$ cat src/rtl/fsm_serial_tx.sv
// rtl/fsm_serial_tx.sv - serial frame transmitter: preamble, MSB-first data, even parity, idle gap
module fsm_serial_tx #(
    parameter int                 DATA_W  = 8,
    parameter int                 PRE_LEN = 2,
    parameter logic [PRE_LEN-1:0] PRE_PAT = 2'b10,
    parameter int                 GAP_LEN = 1
) (
    input  logic              clk,
    input  logic              rst,
    input  logic [DATA_W-1:0] tx_data,
    input  logic              tx_valid,
    output logic              tx_ready,
    output logic              sout,
    output logic              sout_en,
    output logic              busy,
    output logic              frame_done
);

    localparam int CNT_MAX = (DATA_W > PRE_LEN)
                           ? ((DATA_W > GAP_LEN) ? DATA_W : GAP_LEN)
                           : ((PRE_LEN > GAP_LEN) ? PRE_LEN : GAP_LEN);
    localparam int CNT_W   = $clog2(CNT_MAX + 1);

    typedef enum logic [2:0] {
        S_IDLE,
        S_PRE,
        S_DATA,
        S_PARITY,
        S_GAP
    } state_t;

    state_t              r_state;
    state_t              w_state_n;
    logic [CNT_W-1:0]    r_cnt;
    logic [CNT_W-1:0]    w_cnt_n;
    logic [DATA_W-1:0]   r_shift;
    logic [DATA_W-1:0]   w_shift_n;
    logic                r_parity;
    logic                w_parity_n;
    logic                r_sout;
    logic                w_sout_n;
    logic                r_sout_en;
    logic                w_sout_en_n;
    logic                r_busy;
    logic                w_busy_n;
    logic                r_frame_done;
    logic                w_frame_done_n;
    logic                w_last;
    logic [PRE_LEN-1:0]  w_pre_sel;

    // The counter holds the remaining cycles in the current state minus one.
    assign w_last     = (r_cnt == '0);
    assign tx_ready   = (r_state == S_IDLE) && !rst;
    assign sout       = r_sout;
    assign sout_en    = r_sout_en;
    assign busy       = r_busy;
    assign frame_done = r_frame_done;

    always_comb begin
        w_state_n  = r_state;
        w_cnt_n    = r_cnt;
        w_shift_n  = r_shift;
        w_parity_n = r_parity;

        case (r_state)
            S_IDLE: begin
                if (tx_valid && !rst) begin
                    w_state_n  = S_PRE;
                    w_cnt_n    = CNT_W'(PRE_LEN - 1);
                    w_shift_n  = tx_data;
                    w_parity_n = ^tx_data;
                end
            end
            S_PRE: begin
                if (w_last) begin
                    w_state_n = S_DATA;
                    w_cnt_n   = CNT_W'(DATA_W - 1);
                end else begin
                    w_cnt_n = r_cnt - CNT_W'(1);
                end
            end
            S_DATA: begin
                if (w_last) begin
                    w_state_n = S_PARITY;
                    w_cnt_n   = '0;
                end else begin
                    w_cnt_n   = r_cnt - CNT_W'(1);
                    w_shift_n = r_shift << 1;
                end
            end
            S_PARITY: begin
                if (GAP_LEN > 0) begin
                    w_state_n = S_GAP;
                    w_cnt_n   = CNT_W'(GAP_LEN - 1);
                end else begin
                    w_state_n = S_IDLE;
                    w_cnt_n   = '0;
                end
            end
            S_GAP: begin
                if (w_last) begin
                    w_state_n = S_IDLE;
                end else begin
                    w_cnt_n = r_cnt - CNT_W'(1);
                end
            end
            default: begin
                w_state_n = S_IDLE;
                w_cnt_n   = '0;
            end
        endcase

        // Outputs are decoded from the next state so they appear registered.
        w_pre_sel       = PRE_PAT >> w_cnt_n;
        w_sout_n        = 1'b0;
        w_sout_en_n     = 1'b0;
        w_busy_n        = 1'b0;
        w_frame_done_n  = 1'b0;
        case (w_state_n)
            S_PRE: begin
                w_sout_n    = w_pre_sel[0];
                w_sout_en_n = 1'b1;
                w_busy_n    = 1'b1;
            end
            S_DATA: begin
                w_sout_n    = w_shift_n[DATA_W-1];
                w_sout_en_n = 1'b1;
                w_busy_n    = 1'b1;
            end
            S_PARITY: begin
                w_sout_n       = w_parity_n;
                w_sout_en_n    = 1'b1;
                w_busy_n       = 1'b1;
                w_frame_done_n = 1'b1;
            end
            S_GAP: begin
                w_busy_n = 1'b1;
            end
            default: begin
                w_busy_n = 1'b0;
            end
        endcase
    end

    always_ff @(posedge clk) begin
        if (rst) begin
            r_state      <= S_IDLE;
            r_cnt        <= '0;
            r_shift      <= '0;
            r_parity     <= 1'b0;
            r_sout       <= 1'b0;
            r_sout_en    <= 1'b0;
            r_busy       <= 1'b0;
            r_frame_done <= 1'b0;
        end else begin
            r_state      <= w_state_n;
            r_cnt        <= w_cnt_n;
            r_shift      <= w_shift_n;
            r_parity     <= w_parity_n;
            r_sout       <= w_sout_n;
            r_sout_en    <= w_sout_en_n;
            r_busy       <= w_busy_n;
            r_frame_done <= w_frame_done_n;
        end
    end

endmodule

$ cat config.mk
export PLATFORM = asap7
export DESIGN_NAME = fsm_serial_tx
export DESIGN_NICKNAME = d
export VERILOG_FILES = /design/src/rtl/fsm_serial_tx.sv
export SDC_FILE = /design/constraint.sdc
export NUM_CORES = 1
export LEC_CHECK = 0
export ABC_AREA = 1
export BUFFER_PORTS_ARGS = -buffer_cell BUFx2_ASAP7_75t_R
export CAP_MARGIN = 30
export CORE_MARGIN = 1.2
export CORE_UTILIZATION = 53
export CORNER = TC
export DETAILED_ROUTE_END_ITERATION = 10
export GPL_TIMING_DRIVEN = 1
export HOLD_SLACK_MARGIN = 3.0
export PLACE_DENSITY_LB_ADDON = 0.05
export SLEW_MARGIN = 25
export SYNTH_ARGS = -nofsm -noshare
export SYNTH_HDL_FRONTEND = slang
export SYNTH_SLANG_ARGS = --single-unit
$ cat constraint.sdc
# times in ps, capacitances in fF
create_clock -name clk -period 230 [get_ports clk]
set_clock_uncertainty 15 [all_clocks]
set_input_delay 23 -clock clk [delete_from_list [all_inputs] [get_ports clk]]
set_output_delay 23 -clock clk [all_outputs]
set_load 1 [all_outputs]
Word level (Yosys, flattened, before mapping) --
Cells that the tools add are included.
Word-level totals: bits of input ports 11, output and inout port bits 5, register bits 20, logic and storage cells 50
Cells by class: reductions and logical operators 10, shift-type cells 1, muxes and demuxes 19, $add $sub $neg 1, eq/ne operators 10
Operators with widths (number):
- two-way mux 4 bit | 4
- two-way mux 8 bit | 2
- one-hot mux 4 bit (4 select lines) | 1
- one-hot mux 8 bit (2 select lines) | 1
- one-hot mux 3 bit (5 select lines) | 1
- == test 3 x 2 -> 1 bit (second input constant) | 4
- two-way mux 3 bit | 4
- parity 8 bit | 1
- == test 3 x 1 -> 1 bit (second input constant) | 2
- == test 3 bit (second input constant) | 2
- two-way mux 1 bit | 5
- zero test 4 bit | 1
- OR reduction 4 bit | 1
- right shift 2 x 4 -> 1 bit (first input constant) | 1
- subtractor 4 x 1 -> 4 bit (second input constant) | 1
- zero test 3 bit | 1
- one-hot mux 1 bit (3 select lines) | 1
- AND reduction 3 bit | 1
- OR reduction 3 bit | 1
- logical AND 1 bit | 2
- != test 2 x 1 -> 1 bit (second input constant) | 1
- != test 2 bit (second input constant) | 1
- nonzero test 2 bit | 1
- zero test 1 bit | 1

Logic depth before layout (Yosys ltp) --
Gate-level depths: netlist of the first run.
word-level depth 7, gate-level depth with buffers 10

Worst setup path after synthesis of the first run --
OpenSTA, ideal clock, no wires.
kind reg2reg, start reg r_cnt[2], end reg r_sout (netlist: sout), setup slack -26.3 ps, buffers on the path 0, setup time 21.2 ps, cell stages (with the launch flop) 10, arrival time 220.1 ps, cells stage by stage DFFHQNx1 NAND2x1 INVx1 NAND2x2 NAND3x1 NAND2x1 NOR2x1 NOR2x1 AOI21x1 AOI21x1
On the way: cells in the longest elaborated chain, start to end 5
RTL lines:
- from (decl) | line 34 | logic [CNT_W-1:0] r_cnt;
- from (signal assigned) | line 157 | r_cnt <= w_cnt_n;
- subtractor 4 x 1 -> 4 bit / zero test 4 bit (equally long branches)
- two-way mux 4 bit, or another cell as far along | line 101 | if (w_last) begin
- one-hot mux 4 bit (4 select lines) / one-hot mux 3 bit (5 select lines) (equally long branches) | line 65 | case (r_state)
- right shift 2 x 4 -> 1 bit, or another cell as far along | line 114 | w_pre_sel = PRE_PAT >> w_cnt_n;
- one-hot mux 1 bit (3 select lines) (*) | line 119 | case (w_state_n)
- to (signal assigned) | line 160 | r_sout <= w_sout_n;
- to (decl) | line 40 | logic r_sout;
Every way passes the cells marked *; elsewhere a longest branch is shown, timed or not. The select of a mux whose other input is x is not followed. A chain may end at the register's enable or synchronous reset.

Worst setup path in the final report of the first run --
start reg r_state[0], end reg r_busy (netlist: busy)
On the way: cells in the longest elaborated chain, start to end 5
RTL lines:
- from (decl) | line 32 | state_t r_state;
- from (signal assigned) | line 156 | r_state <= w_state_n;
- == test 3 bit, or another cell as far along | line 65
- one-hot mux 3 bit (5 select lines) (*) | line 65
- == test 3 bit, or another cell as far along | line 119
- OR reduction 4 bit (no line) (*)
- two-way mux 1 bit (*) | line 119
- to (signal assigned) | line 162 | r_busy <= w_busy_n;
- to (decl) | line 44 | logic r_busy;
Every way passes the cells marked *; elsewhere a longest branch is shown, timed or not.

==> results.sh, run 1 <==
export IMPL_violations="setup timing"
export IMPL_crit_arrival_ps=285
export IMPL_drc=0
export IMPL_synth_area_per_cell_um2=0.127
export IMPL_fp_coreArea_um2=34.0
export IMPL_regToRegSetupSlack_ps=-20
export IMPL_viasPerCell=5.57
export IMPL_post_route_period_util_pct=108
export IMPL_netlist_area_leader_share_pct=29.7
export IMPL_clock_latency_ps=47
export IMPL_regToRegStartpoint="r_state[0]"
export IMPL_worst_slack_ps=-19.5
export IMPL_wl_m3_um=187
export IMPL_syn_to_final_growth_pct=31.4
export IMPL_setup_violations=13
export IMPL_hold_viol_final=0
export IMPL_cts_sinks=20
export IMPL_initial_core_util_pct=57.7
export IMPL_cp_start_kind="flop"
export IMPL_wirelength_um=344
export IMPL_ys_seq_elements=20
export IMPL_wl_per_cell_um=1.35
export IMPL_maxSlewViolCount=0
export IMPL_synth_area_leaders="DFFHQNx1 30%, AOI21x1 5.9%, AND2x2 5.8%"
export IMPL_first_global_vias=1423
export IMPL_hold_start="rst"
export IMPL_p_per_area_nw_per_um2=14400
export IMPL_wl_m2_um=124
export IMPL_multi_input_area_um2=11.8
export IMPL_fin_setup_tns_ps=-171
export IMPL_required_ps=266
export IMPL_dr_pass1_iters=2
export IMPL_rsz0062_at_grt="true"
export IMPL_drtIter0Drc=14
export IMPL_cts_buffers=3
export IMPL_port_buffers=15
export IMPL_cp_max_fo=3
export IMPL_r2r_end="busy"
export IMPL_relSlewSlack_pct=80.4
export IMPL_htreeDepth=1
export IMPL_path_clk_slew_ps=36
export IMPL_cts_tree="done"
export IMPL_grt_max_degree=13
export IMPL_yosysSeqAreaShare_pct=29.7
export IMPL_fillers=182
export IMPL_reg2reg_depth=10
export IMPL_die_h_um=8.49
export IMPL_netlist_area_um2=19.6
export IMPL_hp_class="in -> reg"
export IMPL_die_w_um=8.49
export IMPL_min_to="r_cnt[0]"
export IMPL_yosysUniqueCellTypes=26
export IMPL_vias=1416
export IMPL_peakVddDrop_uv=4050
export IMPL_synthFlopType="DFFHQNx1"
export IMPL_fin_crit_ps=250
export IMPL_fmax_ghz=4.01
export IMPL_grtUsageTotal_pct=6.65
export IMPL_gr_total_overflow=0
export IMPL_n_antenna_cell=0
export IMPL_die_area_um2=72.0
export IMPL_yosys_warnings=1
export IMPL_critPathCaptureType="flop"
export IMPL_fin_util_pct=75.9
export IMPL_worst_slew_pin_slew_ps=62.6
export IMPL_whs_ps=8.73
export IMPL_gp_congestion=0.486
export IMPL_crit_start="r_state[0]"
export IMPL_synth_top_cell_by_area="DFFHQNx1"
export IMPL_cts_root_buf="BUFx2"
export IMPL_nNetsFinal=224
export IMPL_ant_nets=0
export IMPL_critPathKind="reg -> reg"
export IMPL_seqCellArea_um2=5.83
export IMPL_io_pins=16
export IMPL_synth_fp_nets=166
export IMPL_p_leak_nw=26.1
export IMPL_dr_wl_m4_um=19
export IMPL_synthMostInstantiatedCell="INVx1"
export IMPL_syn_inst=155
export IMPL_hpwl_um=280
export IMPL_drive_gt1_share_pct=55.7
export IMPL_async_reset_ff_share_pct=0
export IMPL_status="complete, but fails checks"
export IMPL_whs_path_depth=4
export IMPL_maxCapViolCount=0
export IMPL_cts_buffer_depth=2
export IMPL_grt_first_pass_wirelength_um=600
export IMPL_synth_common_cells="25 x INVx1, 20 x DFFHQNx1, 13 x AND2x2"
export IMPL_fp_row_count=21
[worst max-delay path: stages, from the launching register on]
cell and delay [ps]:
DFFHQNx1 65, BUFx3 25, INVx3 9, NAND3x2 18, BUFx6f 22, NOR2x2 12
NOR2x2 16, INVx3 11, OAI21x1 22, INVx3 11, AO21x2 25
[sequential cells by signal (all words and copies together) (netlist names)]
name and count:
busy 1, frame_done 1, r_cnt 4, r_parity 1
r_shift 8, r_state 3, sout 1, sout_en 1
[layout by cell type (no fill, tap or decap), types with 8 or more instances in the layout]
master / netlist / final
AOI21x1: 10 / 10
NOR2x1: 11 / 10
BUFx2: 1 / 25
BUFx3: 0 / 33
AND2x2: 13 / 13
DFFHQNx1: 20 / 20
INVx1: 25 / 22
OAI21x1: 8 / 8
[per-stage QoR]
stage | setup slack (ps) | area, um2 | instances | total power [W]
final | -19.5 | 25.8 | 254 | 0.000370
after global routing | -31.2 | 25.8 | 254 | 0.000385
after CTS | -19.3 | 25.6 | 254 | 0.000371
after detailed placement | -25.7 | 23.7 | 234 | 0.000306
after global placement | -23.1 | 23.7 | 234 | 0.000305
after floorplan | -25.0 | 19.7 | 155 | 0.000266
[cell type report]
type                            count  area share [%]
Multi-Input combinational cell     98            45.6
Sequential cell                    20            22.6
Timing Repair Buffer               60            20.2
Inverter                           30            5.71
Tap cell                           42            4.75
Clock buffer                        3           0.848
Clock inverter                      1           0.283
[worst max-delay path by stage]
stage | end | slack [ps] | cells past startpoint
4_1_cts | tx_ready | -19 | 5
6_report | busy | -20 | 10
3_5_place_dp | sout | -26 | 9
2_1_floorplan | sout | -25 | 9
3_3_place_gp | sout | -23 | 9
5_1_grt | sout | -31 | 10
[routing by layer]
| metal | vias to the layer above | track usage (%) | part of all wire, % |
|---|---|---|---|
| M3 | 56 | 15.1 | 54 |
| M7 | - | 0 | 0 |
| M2 | 745 | 12.9 | 36 |
| M4 | 13 | 1.66 | 5.5 |
| M1 | 602 | - | - |
| M6 | 0 | 0 | 0 |
| M5 | 0 | 2.53 | 3.8 |
[report_power, final]
group	switching, W	internal [W]	total [W]
combinational	0.000102	0.0000933	0.000196
clock	0.0000325	0.0000154	0.0000478
sequential	0.00000606	0.000121	0.000127
[cell families (layout without fill, tap and decap cells)]
logic type	count (synthesis)	in the layout	share of synthesized area [%]
simple gates	51	51	29.3
compound gates	39	39	22.0
buf+inv	37	94	12.6
flops	20	20	29.7
xor+xnor	7	7	5.72
fa+ha+maj	1	1	0.669
[timing repair]
action	CTS	global route
hold endpoints to repair	11	0
pin swaps	9	7
resized for setup	6	5
hold buffers	8	0
setup buffers	9	0
setup endpoints to repair	17	19
No activity file was read; power rests on OpenSTA's default activity.
==> run 2: changes to the inputs <==
ABC_AREA = 0   (was 1)
CORE_UTILIZATION = 25   (was 53)
==> results.sh, run 2 <==
export IMPL_synthMostInstantiatedCell="INVx1"
export IMPL_dp_slack_ps=-51.8
export IMPL_grt_max_degree=13
export IMPL_top_register="r_shift"
export IMPL_clock_latency_ps=49
export IMPL_regToRegSetupSlack_ps=-44
export IMPL_gr_total_overflow=0
export IMPL_initial_core_util_pct=25.6
export IMPL_drive_gt1_share_pct=56.7
export IMPL_hold_viol_final=0
export IMPL_vias=1165
export IMPL_die_area_um2=108
export IMPL_yosysSeqAreaShare_pct=36.6
export IMPL_hpwl_um=253
export IMPL_yosysUniqueCellTypes=27
export IMPL_cts_buffer_depth=2
export IMPL_cp_num_buf_inv=1
export IMPL_n_antenna_cell=0
export IMPL_dr_pass1_iters=3
export IMPL_io_pins=16
export IMPL_die_w_um=10.4
export IMPL_placed_area_um2=20.8
export IMPL_port_buffers=15
export IMPL_cts_sinks=20
export IMPL_yosys_warnings=1
export IMPL_wirelength_um=314
export IMPL_cp_cell_sequence="BUFx3, OR3x1, AO221x2, OAI21x1, AND5x1, OA21x2"
export IMPL_dp_cells=221
export IMPL_ys_seq_elements=20
export IMPL_die_h_um=10.4
export IMPL_cts_tree="done"
export IMPL_maxCapViolCount=0
export IMPL_rsz0062_at_grt="true"
export IMPL_viasPerCell=4.94
export IMPL_async_reset_ff_share_pct=0
export IMPL_drc=0
export IMPL_first_global_vias=1166
export IMPL_status="complete, but fails checks"
export IMPL_synth_common_cells="22 x INVx1, 20 x DFFHQNx1, 12 x NOR2x1"
export IMPL_final_common_cell="BUFx3"
export IMPL_worst_slack_ps=-44.3
export IMPL_drtIter0Drc=13
export IMPL_nNetsFinal=190
export IMPL_grt_first_pass_wirelength_um=518
export IMPL_syn_inst=124
export IMPL_synth_area_leaders="DFFHQNx1 37%, NOR2x1 6.6%, OA22x2 6.4%"
export IMPL_required_ps=254
export IMPL_htreeDepth=1
export IMPL_stdcell_count=236
export IMPL_critPathKind="reg -> reg"
export IMPL_hp_class="in -> reg"
export IMPL_cpPeakStageDelay_ps=75
export IMPL_cp_max_fo=5
export IMPL_layout_cell_area_non_filler_um2=22.3
export IMPL_cp_slowest_cell="DFFHQNx1"
export IMPL_peakVddDrop_uv=2800
export IMPL_path_clk_slew_ps=40
export IMPL_fp_row_count=29
export IMPL_fp_coreArea_um2=62.2
export IMPL_mostFrequentLayoutCells="27 x BUFx3, 25 x BUFx2, 21 x INVx1"
export IMPL_setup_violations=17
export IMPL_path_delay_family="flip-flops"
export IMPL_synthFlopType="DFFHQNx1"
export IMPL_p_per_area_nw_per_um2=14400
export IMPL_largest_reg_flops=8
export IMPL_critPathCaptureType="flop"
export IMPL_gp_congestion=0.526
export IMPL_synth_area_per_cell_um2=0.128
export IMPL_netlist_area_um2=15.9
export IMPL_worst_slew_pin_slew_ps=51.2
export IMPL_syn_to_final_growth_pct=39.9
export IMPL_wl_m3_um=134
export IMPL_cts_root_buf="BUFx2"
export IMPL_synth_fp_nets=135
export IMPL_netlist_area_leader_share_pct=36.6
export IMPL_relSlewSlack_pct=84.0
export IMPL_ant_nets=0
export IMPL_crit_arrival_ps=299
export IMPL_reg_top3="r_shift (8), r_cnt (4), r_state (3)"
export IMPL_post_route_period_util_pct=119
export IMPL_cp_start_kind="flop"
export IMPL_fmax_ghz=3.65
export IMPL_fin_crit_ps=274
export IMPL_maxSlewViolCount=0
export IMPL_dr_wl_m4_um=11
export IMPL_synth_top_cell_by_area="DFFHQNx1"
export IMPL_wl_per_cell_um=1.33
export IMPL_grtUsageTotal_pct=3.72
export IMPL_wl_m2_um=157
export IMPL_violations="setup timing"
export IMPL_fin_setup_tns_ps=-414
export IMPL_cts_buffers=3
export IMPL_p_leak_nw=21.6
run 2: cell types whose count changed in the layout (fill, tap and decap cells not counted), sizes merged, moves of 7 or more:
cell and delta:
NAND2 -9, AND2 -7, OA22 +7, INV -8, AOI21 -7
run 2: stage by stage:
stage               hold slack (ps)  utilization [%]  power [W]
finish                         5.31             35.8   0.000321
global route                   5.05             35.8   0.000333
CTS                            3.72             35.7   0.000322
detailed placement             47.8             33.4   0.000264
global placement               46.4             33.4   0.000264
floorplan                      6.56                -   0.000226
run 2: final cells by class:
cell class	instances	area, um2
clock buffer	3	0.219
clock inverter	1	0.0729
fill	312	39.9
inverter	22	0.977
multi-input combinational	78	8.78
sequential	20	5.85
tap	58	1.69
timing repair buffer	54	4.69
run 2: logic make-up (layout without fill, tap and decap cells):
family	count (synthesis)	count (layout)	synth area share, %
simple gates	34	34	20.0
flops	20	20	36.6
buf+inv	26	80	9.25
compound gates	36	36	26.1
xor+xnor	8	8	8.06
run 2: timing repair:
item                                    CTS  global route
hold buffers                              8             0
pin swaps                                10             8
endpoints found under the setup margin   17            18
endpoints found under the hold margin     6             0
gates resized for setup                  12             2
setup buffers                             3             1
run 2: tightest hold or removal path: stages:
cell    delay [ps]
BUFx2           17
INVx1            8
OA22x2          17
OA21x2          17
NOR2x1           8
run 2: final timing paths:
kind,from,end,cells past startpoint
setup reg to reg,r_state[0],sout,6
hold / removal,tx_data[3],r_shift[3],5
setup / recovery,r_state[0],sout,6
hold reg to reg,r_shift[7],r_shift[7],2
run 2: where the power goes:
group	leakage (nW)	internal, W	total, W	switching [W]
Clock	0.281	0.0000154	0.0000512	0.0000358
Sequential	4.50	0.000121	0.000128	0.00000725
Combinational	16.8	0.0000811	0.000142	0.0000604
Total	21.6	0.000218	0.000321	0.000103
run 2: metal layers:
metal  track usage, %  part of all wire, %
M7                  0                    0
M4               1.07                  3.5
M5               1.27                  3.5
M2               9.07                   50
M6                  0                    0
M3               6.73                   43
==> run 3: changes to the inputs <==
==> constraint.sdc (replaced) <==
# times in ps, capacitances in fF
create_clock -name clk -period 310 [get_ports clk]
set_clock_uncertainty 15 [all_clocks]
set_input_delay 62 -clock clk [delete_from_list [all_inputs] [get_ports clk]]
set_output_delay 62 -clock clk [all_outputs]
set_load 1 [all_outputs]
==> results.sh, run 3 (synthesized netlist as in run 2, its figures left out) <==
export IMPL_maxSlewViolCount=0
export IMPL_dr_pass1_iters=2
export IMPL_hpwl_um=244
export IMPL_cts_setup_buffers=0
export IMPL_first_global_vias=1017
export IMPL_p_leak_nw=16.6
export IMPL_fin_crit_ps=300
export IMPL_htreeDepth=1
export IMPL_drtIter0Drc=32
export IMPL_fin_setup_tns_ps=0
export IMPL_cpPeakStageDelay_ps=77
export IMPL_maxCapViolCount=0
export IMPL_post_cts_resize_count=0
export IMPL_nNetsFinal=162
export IMPL_gp_congestion=0.520
export IMPL_path_delay_family="flip-flops"
export IMPL_hold_viol_final=0
export IMPL_fp_coreArea_um2=62.2
export IMPL_cp_slowest_cell="DFFHQNx1"
export IMPL_required_ps=233
export IMPL_critPathCaptureType="output pin"
export IMPL_cts_sinks=20
export IMPL_die_w_um=10.4
export IMPL_largest_reg_flops=8
export IMPL_vias=1094
export IMPL_p_per_area_nw_per_um2=11300
export IMPL_post_route_period_util_pct=96.7
export IMPL_layout_cell_area_non_filler_um2=19.5
export IMPL_clock_latency_ps=47
export IMPL_cts_root_buf="BUFx2"
export IMPL_top_register="r_shift"
export IMPL_grt_first_pass_wirelength_um=490
export IMPL_grt_max_degree=12
export IMPL_gr_total_overflow=0
export IMPL_cts_tree="done"
export IMPL_wirelength_um=307
export IMPL_die_h_um=10.4
export IMPL_cp_cell_sequence="NAND3x1, BUFx3, NOR2x1, BUFx2"
export IMPL_peakVddDrop_uv=2170
export IMPL_port_buffers=15
export IMPL_cp_start_kind="flop"
export IMPL_crit_arrival_ps=223
export IMPL_fmax_ghz=3.34
export IMPL_rsz0062_at_grt="false"
export IMPL_hp_class="in -> reg"
export IMPL_grtUsageTotal_pct=3.61
export IMPL_placed_area_um2=19.2
export IMPL_cp_num_buf_inv=2
export IMPL_n_antenna_cell=0
export IMPL_initial_core_util_pct=25.6
export IMPL_mostFrequentLayoutCells="22 x INVx1, 20 x DFFHQNx1, 18 x BUFx2"
export IMPL_die_area_um2=108
export IMPL_critPathKind="reg -> out"
export IMPL_wl_per_cell_um=1.48
export IMPL_drc=0
export IMPL_ant_nets=0
export IMPL_path_clk_slew_ps=38
export IMPL_cp_max_fo=6
export IMPL_holdBufCountCts=0
export IMPL_cts_buffer_depth=2
export IMPL_io_pins=16
export IMPL_cts_buffers=3
export IMPL_viasPerCell=5.26
export IMPL_status="complete, no violations"
export IMPL_reg_top3="r_shift (8), r_cnt (4), r_state (3)"
export IMPL_relSlewSlack_pct=78.0
export IMPL_drive_gt1_share_pct=44.0
export IMPL_setup_violations=0
export IMPL_final_common_cell="INVx1"
export IMPL_worst_slew_pin_slew_ps=70.3
export IMPL_syn_to_final_growth_pct=22.4
export IMPL_fp_row_count=29
-- run 3: cell count changes in the layout (fill, tap and decap cells not counted), sizes merged --
| cell | change |
|---|---|
| INV | -1 |
| BUF | -27 |
-- run 3: final cells by class --
type                       count  area [um2]
clock buffer                   4       0.335
tap                           58        1.69
sequential                    20        5.83
multi-input combinational     78        8.62
inverter                      22       0.962
timing repair buffer          26        2.06
fill                         317        42.7
-- run 3: final timing paths --
kind | start | end | slack (ps) | cells past startpoint
worst min register to register | r_shift[7] | r_shift[7] | 51 | 2
worst max-delay path | r_state[1] | tx_ready | 10 | 4
worst max register to register | r_state[0] | sout | 17 | 6
worst min-delay path | rst | r_shift[6] | 20 | 2
-- run 3: worst reg2reg max path: stages, from the launching register on --
cell and delay (ps):
DFFHQNx1 77, XOR2x2 40, NAND2x1 20, AO221x2 38
AO22x1 30, AND5x1 42, OA21x2 22
-- run 3: through the flow --
stage               utilization [%]  hold slack (ps)  cells  worst slack (ps)  power (W)
floorplan                         -             45.6    124              22.7   0.000166
global placement               30.8             52.4    204              23.3   0.000184
detailed placement             30.8             51.6    204              18.4   0.000183
CTS                            31.4             18.1    208              8.87   0.000222
global route                   31.4             18.8    208             0.458   0.000229
finish                         31.4             19.5    208              10.4   0.000220
-- run 3: layer usage --
layer	GRT usage, %	part of all wire [%]	up-vias	routed length [um]
M7	0	0	-	0
M4	1.29	5.2	13	16
M3	6.07	42	46	129
M2	9.06	49	572	149
M1	-	-	463	-
M5	1.31	3.6	0	11
M6	0	0	0	0
-- run 3: report_power, final --
group	internal, W	switching [W]
Combinational	0.0000438	0.0000404
Sequential	0.0000898	0.00000533
Clock	0.0000159	0.0000250
Total	0.000150	0.0000707
